**config.mk**
```make
export PLATFORM = asap7
export DESIGN_NAME = keypad_scan_flat
export DESIGN_NICKNAME = d
export VERILOG_FILES = /design/src/rtl/keypad_pkg.sv /design/src/rtl/keypad_scan_if.sv /design/src/rtl/scan_tick_gen.sv /design/src/rtl/keypad_scan.sv /design/src/flat_wrapper.sv
export SDC_FILE = /design/constraint.sdc
export NUM_CORES = 1
export LEC_CHECK = 0
export BUFFER_PORTS_ARGS = -buffer_cell BUFx4_ASAP7_75t_R
export CAP_MARGIN = 20
export CORE_ASPECT_RATIO = 0.5
export CORE_MARGIN = 0.5
export CORE_UTILIZATION = 45
export CORNER = TC
export DETAILED_ROUTE_END_ITERATION = 16
export GPL_TIMING_DRIVEN = 0
export HOLD_SLACK_MARGIN = 8.0
export SYNTH_ARGS = -nofsm -noshare
export SYNTH_HDL_FRONTEND = slang
export SYNTH_SLANG_ARGS = --single-unit
```
**constraint.sdc**
```tcl
# times in ps, capacitances in fF
create_clock -name clk -period 520 [get_ports clk]
set_input_delay 52 -clock clk [delete_from_list [all_inputs] [get_ports clk]]
set_output_delay 52 -clock clk [all_outputs]
set_load 5 [all_outputs]
```
**src/rtl/keypad_pkg.sv**
```systemverilog
// keypad_pkg: key-code constants, reporter state type and the keypad
// geometry helpers shared by the keypad scanner and the game-state block.
//   KEY_STAR/KEY_HASH : codes of the '*' and '#' keys
//   KEY_MULTI         : full scan saw two or more keys
//   KEY_NONE          : full scan saw no key (also the idle key_data value)
package keypad_pkg;

  localparam logic [3:0] KEY_STAR  = 4'd10;
  localparam logic [3:0] KEY_HASH  = 4'd11;
  localparam logic [3:0] KEY_MULTI = 4'd14;
  localparam logic [3:0] KEY_NONE  = 4'd15;

  typedef enum logic {
    ST_IDLE,
    ST_PRESSED
  } rep_state_e;

  // Rows 0..2 hold the digits 1..9 in reading order; row 3 is *, 0, #.
  function automatic logic [3:0] key_map(input logic [1:0] row, input logic [1:0] col);
    logic [3:0] code;
    if (row == 2'd3) begin
      case (col)
        2'd0:    code = KEY_STAR;
        2'd1:    code = 4'd0;
        default: code = KEY_HASH;
      endcase
    end else begin
      code = ({2'b00, row} * 4'd3) + {2'b00, col} + 4'd1;
    end
    return code;
  endfunction

  // One-hot active-low column drive.
  function automatic logic [2:0] col_drive(input logic [1:0] col);
    logic [2:0] drv;
    case (col)
      2'd0:    drv = 3'b110;
      2'd1:    drv = 3'b101;
      default: drv = 3'b011;
    endcase
    return drv;
  endfunction

  function automatic logic is_key(input logic [3:0] code);
    return code <= KEY_HASH;
  endfunction

endpackage

```
**src/rtl/keypad_scan_if.sv**
```systemverilog
// keypad_scan_if: keypad-side and game-side signals of the keypad scanner.
//   en        : report enable (from game screen logic)
//   key_row   : raw active-low keypad rows, asynchronous to clk
//   key_col   : active-low one-hot column drive
//   key_data  : code of the last accepted key
//   key_valid : one-clk pulse per accepted key
//   key_held  : accepted key still debounced-pressed
// master = the side that drives en/key_row, slave = the scanner.
interface keypad_scan_if;
  logic       en;
  logic [3:0] key_row;
  logic [2:0] key_col;
  logic [3:0] key_data;
  logic       key_valid;
  logic       key_held;

  modport master (
    output en,
    output key_row,
    input  key_col,
    input  key_data,
    input  key_valid,
    input  key_held
  );

  modport slave (
    input  en,
    input  key_row,
    output key_col,
    output key_data,
    output key_valid,
    output key_held
  );
endinterface

```
**src/rtl/scan_tick_gen.sv**
```systemverilog
// scan_tick_gen: free-running divider producing a single-clk tick once
// every SCAN_DIV clocks (tick while the count sits at SCAN_DIV-1).
//   clk, rst : system clock, synchronous active-high reset
//   tick_o   : scan tick
module scan_tick_gen #(
  parameter int SCAN_DIV = 25000
) (
  input  logic clk,
  input  logic rst,
  output logic tick_o
);

  localparam int CNT_W = (SCAN_DIV > 1) ? $clog2(SCAN_DIV) : 1;
  localparam logic [CNT_W-1:0] CNT_LAST = CNT_W'(SCAN_DIV - 1);

  logic [CNT_W-1:0] cnt_q, cnt_d;

  assign tick_o = (cnt_q == CNT_LAST);

  always_comb begin
    cnt_d = cnt_q + CNT_W'(1);
    if (tick_o) cnt_d = '0;
  end

  always_ff @(posedge clk) begin
    if (rst) cnt_q <= '0;
    else     cnt_q <= cnt_d;
  end

endmodule

```
**src/rtl/keypad_scan.sv**
```systemverilog
// keypad_scan: 4x3 matrix keypad scanner, debouncer and press reporter.
//   clk, rst : system clock, synchronous active-high reset
//   bus      : keypad_scan_if.slave (en, key_row in; key_col, key_data,
//              key_valid, key_held out)
// Rows are synchronised, sampled once per column tick, merged into one
// code per full scan, debounced over DEBOUNCE_SCANS identical scans and
// reported once per press; a full release re-arms the reporter.
module keypad_scan
  import keypad_pkg::*;
#(
  parameter int SCAN_DIV       = 25000,
  parameter int DEBOUNCE_SCANS = 4
) (
  input logic           clk,
  input logic           rst,
  keypad_scan_if.slave  bus
);

  localparam int SC_W = $clog2(DEBOUNCE_SCANS + 1);
  localparam logic [SC_W-1:0] SC_MAX = SC_W'(DEBOUNCE_SCANS);

  logic             tick;
  logic [3:0]       row_meta_q, row_sync_q;
  logic [1:0]       col_q, col_d;
  logic [1:0]       acc_cnt_q, acc_cnt_d;
  logic [3:0]       acc_code_q, acc_code_d;
  logic [3:0]       prev_code_q, prev_code_d;
  logic [SC_W-1:0]  stable_q, stable_d;
  logic             scan_done_q, scan_end;
  logic [2:0]       col_hits, hits_total;
  logic [3:0]       col_code, scan_code;
  rep_state_e       state_q;
  logic             armed_q;
  logic [3:0]       key_data_q;
  logic             key_valid_q, key_held_q;

  scan_tick_gen #(.SCAN_DIV(SCAN_DIV)) u_tick (
    .clk    (clk),
    .rst    (rst),
    .tick_o (tick)
  );

  assign bus.key_col   = col_drive(col_q);
  assign bus.key_data  = key_data_q;
  assign bus.key_valid = key_valid_q;
  assign bus.key_held  = key_held_q;

  // Stage: row synchroniser
  always_ff @(posedge clk) begin
    if (rst) begin
      row_meta_q <= 4'hF;
      row_sync_q <= 4'hF;
    end else begin
      row_meta_q <= bus.key_row;
      row_sync_q <= row_meta_q;
    end
  end

  // Stage: column sample and full-scan merge
  always_comb begin
    col_hits = 3'd0;
    col_code = KEY_NONE;
    for (int r = 3; r >= 0; r--) begin
      if (!row_sync_q[r]) begin
        col_hits = col_hits + 3'd1;
        col_code = key_map(2'(r), col_q);
      end
    end
    // acc_cnt_q saturates at 2, so the sum never exceeds 6.
    hits_total = {1'b0, acc_cnt_q} + col_hits;
    if (hits_total == 3'd0)      scan_code = KEY_NONE;
    else if (hits_total == 3'd1) scan_code = (acc_cnt_q == 2'd1) ? acc_code_q : col_code;
    else                         scan_code = KEY_MULTI;
  end

  always_comb begin
    col_d       = col_q;
    acc_cnt_d   = acc_cnt_q;
    acc_code_d  = acc_code_q;
    prev_code_d = prev_code_q;
    stable_d    = stable_q;
    scan_end    = tick && (col_q == 2'd2);
    if (tick) begin
      if (col_q == 2'd2) begin
        col_d      = 2'd0;
        acc_cnt_d  = 2'd0;
        acc_code_d = KEY_NONE;
      end else begin
        col_d     = col_q + 2'd1;
        acc_cnt_d = (hits_total >= 3'd2) ? 2'd2 : hits_total[1:0];
        if (acc_cnt_q == 2'd0) acc_code_d = col_code;
      end
    end
    // Stage: debounce, once per full scan
    if (scan_end) begin
      if (scan_code == prev_code_q) begin
        if (stable_q != SC_MAX) stable_d = stable_q + SC_W'(1);
      end else begin
        stable_d    = SC_W'(1);
        prev_code_d = scan_code;
      end
    end
  end

  always_ff @(posedge clk) begin
    if (rst) begin
      col_q       <= 2'd0;
      acc_cnt_q   <= 2'd0;
      acc_code_q  <= KEY_NONE;
      prev_code_q <= KEY_NONE;
      stable_q    <= '0;
      scan_done_q <= 1'b0;
    end else begin
      col_q       <= col_d;
      acc_cnt_q   <= acc_cnt_d;
      acc_code_q  <= acc_code_d;
      prev_code_q <= prev_code_d;
      stable_q    <= stable_d;
      scan_done_q <= scan_end;
    end
  end

  // Stage: reporter, acts the clock after a full scan completes.
  // MULTI matches neither branch, so it leaves state and armed untouched.
  always_ff @(posedge clk) begin
    if (rst) begin
      state_q     <= ST_IDLE;
      armed_q     <= 1'b1;
      key_data_q  <= KEY_NONE;
      key_valid_q <= 1'b0;
      key_held_q  <= 1'b0;
    end else begin
      key_valid_q <= 1'b0;
      if (scan_done_q && (stable_q == SC_MAX)) begin
        if (prev_code_q == KEY_NONE) begin
          state_q    <= ST_IDLE;
          key_held_q <= 1'b0;
          armed_q    <= 1'b1;
        end else if (is_key(prev_code_q) && (state_q == ST_IDLE) && armed_q && bus.en) begin
          state_q     <= ST_PRESSED;
          key_data_q  <= prev_code_q;
          key_valid_q <= 1'b1;
          key_held_q  <= 1'b1;
          armed_q     <= 1'b0;
        end
      end
      // A key already down when the game screen becomes active must be
      // released before it counts; disabling therefore disarms.
      if (!bus.en) armed_q <= 1'b0;
    end
  end

endmodule

```
**src/flat_wrapper.sv**
```systemverilog
// flat-port wrapper written by rule: the top's interface ports become plain ports
module keypad_scan_flat import keypad_pkg::*;
#(
  parameter int SCAN_DIV       = 25000,
  parameter int DEBOUNCE_SCANS = 4
)
  (clk, rst, bus_en, bus_key_row, bus_key_col, bus_key_data, bus_key_valid, bus_key_held);
  keypad_scan_if bus_i ();
  input logic clk;
  input logic rst;
  input wire logic [$bits(bus_i.en)-1:0] bus_en;
  input wire logic [$bits(bus_i.key_row)-1:0] bus_key_row;
  output wire logic [$bits(bus_i.key_col)-1:0] bus_key_col;
  output wire logic [$bits(bus_i.key_data)-1:0] bus_key_data;
  output wire logic [$bits(bus_i.key_valid)-1:0] bus_key_valid;
  output wire logic [$bits(bus_i.key_held)-1:0] bus_key_held;
  assign bus_i.en = bus_en;
  assign bus_i.key_row = bus_key_row;
  assign bus_key_col = bus_i.key_col;
  assign bus_key_data = bus_i.key_data;
  assign bus_key_valid = bus_i.key_valid;
  assign bus_key_held = bus_i.key_held;
  keypad_scan #(.SCAN_DIV(SCAN_DIV), .DEBOUNCE_SCANS(DEBOUNCE_SCANS)) u_core (.clk(clk), .rst(rst), .bus(bus_i));
endmodule
```
Word-level counts from Yosys, hierarchy flattened
Cells that the tools add are included.
- register bits: 46
- bits of input ports: 7
- output and inout bits: 9
- logic and storage cells: 88
- add/subtract/negate cells: 12
- $lt $le $gt $ge: 2
- equal/unequal tests: 12
- muxes and demuxes: 27
- bitwise gates (word level): 4
- reductions and logical operators: 18
- operators with widths (operator ; count):
    $mux W4 ; 9
    $add A15 B1 Y15 const B ; 1
    $eq A15 B15 Y1 const B ; 1
    $mux W3 ; 5
    $reduce_and A2 Y1 ; 5
    $add A3 B1 Y3 const B ; 3
    $add A4 B1 Y4 const B ; 2
    $mux W1 ; 8
    $pmux W4 S2 ; 1
    $mux W2 ; 3
    $pmux W3 S2 ; 1
    $logic_and A1 B1 Y1 ; 5
    $add A3 B2 Y4 const A ; 1
    $eq A2 B1 Y1 const B ; 2
    $eq A4 B4 Y1 ; 1
    $eq A4 B4 Y1 const B ; 1
    $le A4 B4 Y1 const B ; 1
    $logic_not A2 Y1 ; 2
    $not A1 Y1 ; 4
    $reduce_bool A2 Y1 ; 2
    $add A2 B1 Y3 const B ; 1
    $add A2 B2 Y3 const A ; 1
    $add A2 B3 Y3 ; 1
    $eq A3 B1 Y1 const B ; 1
    other kinds (13) ; 13

Logic depth before layout (Yosys ltp)
- depth in word-level cells: 14
- depth in mapped cells: 10
- depth with buffers taken out: 8

Cells and area by module
A second synthesis with hierarchy kept.
- cells, all modules: 298
- area, all modules: 37.791 um^2
- modules (own cells, without submodules) (module ; instances ; cells an instance ; area an instance (um^2) ; sequential area each (um^2)):
    keypad_scan ; 1 ; 228 ; 27.950 ; 9.040
    scan_tick_gen ; 1 ; 70 ; 9.842 ; 4.374

Worst setup path after synthesis
OpenSTA, ideal clock, no wires.
- path kind: register -> register
- start: reg u_core.col_q[1]
- end: reg u_core.stable_q[0]
- setup time: 6.8 ps
- data arrival time: 382.9 ps
- data required time: 513.2 ps
- path slack: 130.4 ps
- cell stages (with the launch flop): 11
- buffers on the path: 2
- period minus slack after synthesis: 389.6 ps
- cells stage by stage: DFFHQNx1 > BUFx2 > INVx1 > AND3x1 > OA31x2 > OR2x2 > XNOR2x2 > OR3x1 > BUFx3 > OR4x1 > OA211x2
- longest elaborated chain between the ends: 12
- elaborated cells on any way between the ends: 21
- those cells by class: add/sub: 5; eq/ne: 4; mux: 9; reduce/logical: 3
- ends and longest elaborated chain (element ; RTL line ; RTL):
    start: declaration ; keypad_scan.sv:24 ; logic [1:0] col_q, col_d;
    start signal: assignment ; keypad_scan.sv:114 ; col_q <= col_d;
    parallel branches: the longest is 12 deep, another holds $add A3 B2 Y4 ; - ;
    end signal: assignment ; keypad_scan.sv:118 ; stable_q <= stable_d;
    end: declaration ; keypad_scan.sv:28 ; logic [SC_W-1:0] stable_q, stable_d;
Parallel ways; which one is timed is not known.
A chain may end at the register's enable or synchronous reset.

Worst setup path after layout
- start: reg u_core.u_tick.cnt_q[0]
- end: reg u_core.u_tick.cnt_q[14]
- longest elaborated chain between the ends: 2
- elaborated cells on any way between the ends: 3
- those cells by class: add/sub: 1; eq/ne: 1; reduce/logical: 1
- ends and longest elaborated chain (element ; RTL line ; RTL):
    start: declaration ; scan_tick_gen.sv:16 ; logic [CNT_W-1:0] cnt_q, cnt_d;
    start signal: assignment ; scan_tick_gen.sv:27 ; else cnt_q <= cnt_d;
    parallel branches: the longest is 2 deep, another holds $add A15 B1 Y15 ; - ;
Parallel ways; which one is timed is not known.

==> metrics <==
status finished, final reports clean; synthesis-stage register bit count 46; Starting Density 46.99%; IO buf count 15; Clock Pin Slew Worst Setup and Hold Paths 25 ps; Worst path max stage delay 71 ps; First-pass DRT Iterations 3; Cell Area, Synth 34.37 um2; vias in the first global route 2,220; GRT overflow 0; Arr. time, crit path 448 ps; Post-synth top cells DFFHQNx1, INVx1, NAND2x1; critical path's slowest cell DFFHQNx1; core footprint 73.13 um2; post-synthesis simple-gate area fraction 33.69%; pre-CTS setup slack 121.4 ps; max_slew headroom 75.30%; fin nets 302; TritonCTS Buffers 5; H-tree levels 2; post-synthesis adder-cell area fraction 0%; Setup violations, final 0; min-delay worst type in2reg; Period Utilization, post-route 76.59%; Clk Latency, worst-skew pair 57 ps; cts repair resizes 0; CTS tree done; Pleak 36.66 nW; Post-Synthesis Cells 273; Final HPWL DP 406.7 um; hold_ws 15.29 ps; Netlist cell types 28; most common cell in the netlist DFFHQNx1; xor and xnor area share after synthesis 3.734%; share of synthesized registers carrying an async set or reset 0%; largest net degree at the start of global routing 14; Synth area leader DFFHQNx1; Pins Over Slew Limit 0; main combinational cell family by area after synthesis simple AND/OR/NAND/NOR gates; first-pass GRT wire length 929 um; Tot GR Track Use 7.682%; maximum fanout along the worst path 5; Vias/cell 6.702; area grow syn2layout 11.16%; startpoint type of the worst setup path flip-flop; ant diodes 0; RSZ-0062 raised after global routing no; die width 13.36 um; Critical Path RT 569 ps; area share of the largest cell type after synthesis 39.03%; Max VDD drop 1.974 mV; Area contributors post-synth DFFHQNx1, NAND2x1, AND3x1, INVx1, OR3x1; Final Worst Setup Slack 121.7 ps; Final TNS setup 0 ps; fin crit period 398.3 ps; # IOs 16; DP Cell Count 332; Post-Route WL 544 um; CTS Sinks 46; Detail Route Antenna Nets 0; die outline area 95.90 um2; CP Capture Type flip-flop; max-cap violations 0; share of cells above drive strength 1 27.80%; syn nets 280; CP bufs+invs 0; Worst Tran Pin Value 79.05 ps; critical path type reg2reg; Pwr Total 0.1967 mW; Ys Warns 1; compound-cell area share of the yosys netlist 15.49%; Top FF cell, synth DFFHQNx1; Clock Path Buffers 2; vias 2,272; final-report hold violation count 0; clk root buf BUFx4; hold_buf cts 0; Seq/Total Area, Yosys 39.03%; pwr dens 5150 nW/um2; Die Y 7.179 um; fin cells 339; FMAX 2511 MHz; post-CTS setup buffer count 0; R2R setup slack 122 ps; WL per Instance 1.605 um; crit path cell chain OR4x1 > OR4x1 > OR3x1 > OR2x2 > OR3x1 > OR3x1 > XOR2x2 > AND2x4; clk_skew 3.354 ps; delay-heaviest family, CP simple AND/OR/NAND/NOR gates; Remaining DRCs 0; most used cell, CP OR3x1; DR iter-0 viols 31; Rows 22; RePlAce Congestion 0.5480; Synth Area per Inst 0.1259 um2
[per-layer routing]
| layer | up-vias | GRT usage, % | wire length (um) |
|---|---|---|---|
| M7 | - | 0 | 0 |
| M6 | 0 | 0 | 0 |
| M5 | 0 | 2.105 | 10 |
| M4 | 23 | 2.817 | 31 |
| M3 | 75 | 15.82 | 268 |
| M2 | 1213 | 16.53 | 233 |
| M1 | 961 | - | - |
[placed cells by master (no fill, tap or decap)]
cell,Yosys,layout
AND2x2,9,9
AND2x4,1,1
AND3x1,22,22
AND4x1,9,9
AO211x2,1,1
AO21x1,10,10
AO221x1,6,6
AOI211x1,5,5
BUFx2,7,8
BUFx24,0,1
BUFx3,4,4
BUFx4,0,20
BUFx4f,2,2
DFFHQNx1,46,46
INVx1,37,37
INVx2,1,1
NAND2x1,35,35
NOR2x1,8,8
NOR3x1,1,1
OA211x2,5,5
OA21x2,5,5
OA221x2,1,1
OA31x2,2,2
OAI21x1,6,6
OR2x2,14,14
OR3x1,17,17
OR4x1,8,8
OR5x1,3,3
XNOR2x2,6,6
XOR2x2,2,2
[metrics by stage]
step / utilization (%) / cell area [um2]
final: 52.23 / 38.20
after global routing: 52.23 / 38.20
after CTS: 52.23 / 38.20
after detailed placement: 50.84 / 37.18
after global placement: 50.84 / 37.18
after floorplan: - / 34.37
[registers in the layout (all words and copies together), names as in the netlist]
register and cells:
u_core.u_tick.cnt_q 15, u_core.acc_code_q 4, u_core.bus.key_data 4, u_core.prev_code_q 4, u_core.row_meta_q 4, u_core.row_sync_q 4, u_core.stable_q 3, u_core.acc_cnt_q 2
u_core.col_q 2, u_core.armed_q 1, u_core.bus.key_held 1, u_core.bus.key_valid 1, u_core.scan_done_q 1
[layout make-up]
class | instances | area [um2]
Buffer | 13 | 1.094
Clock buffer | 7 | 1.021
Fill cell | 404 | 34.93
Inverter | 38 | 1.677
Multi-Input combinational cell | 176 | 18.18
Sequential cell | 46 | 13.41
Tap cell | 44 | 1.283
Timing Repair Buffer | 15 | 1.531
[power by group]
part / switching [mW] / leakage [nW] / total (mW) / internal, mW
combinational: 0.00968 / 25.3 / 0.0188 / 0.00909
clock: 0.0327 / 1.38 / 0.0712 / 0.0385
sequential: 0.00136 / 10.0 / 0.107 / 0.105
total: 0.0437 / 36.7 / 0.197 / 0.153
[cells by family after synthesis]
family	Yosys count
flip-flops	46
buffers and inverters	51
AO/OA/AOI/OAI	41
XOR/XNOR	8
AND/OR/NAND/NOR	127
[worst paths after layout]
check | depth (start not counted) | from | end
worst max-delay path | 8 | u_core.u_tick.cnt_q[0]$_SDFF_PP0_ | u_core.u_tick.cnt_q[14]$_SDFF_PP0_
worst min-delay path | 2 | rst | u_core.scan_done_q$_SDFF_PP0_
worst max register to register | 8 | u_core.u_tick.cnt_q[0]$_SDFF_PP0_ | u_core.u_tick.cnt_q[14]$_SDFF_PP0_
worst min register to register | 1 | u_core.row_meta_q[3]$_SDFF_PP1_ | u_core.row_sync_q[3]$_SDFF_PP1_
(Power assumes the default switching activity.)
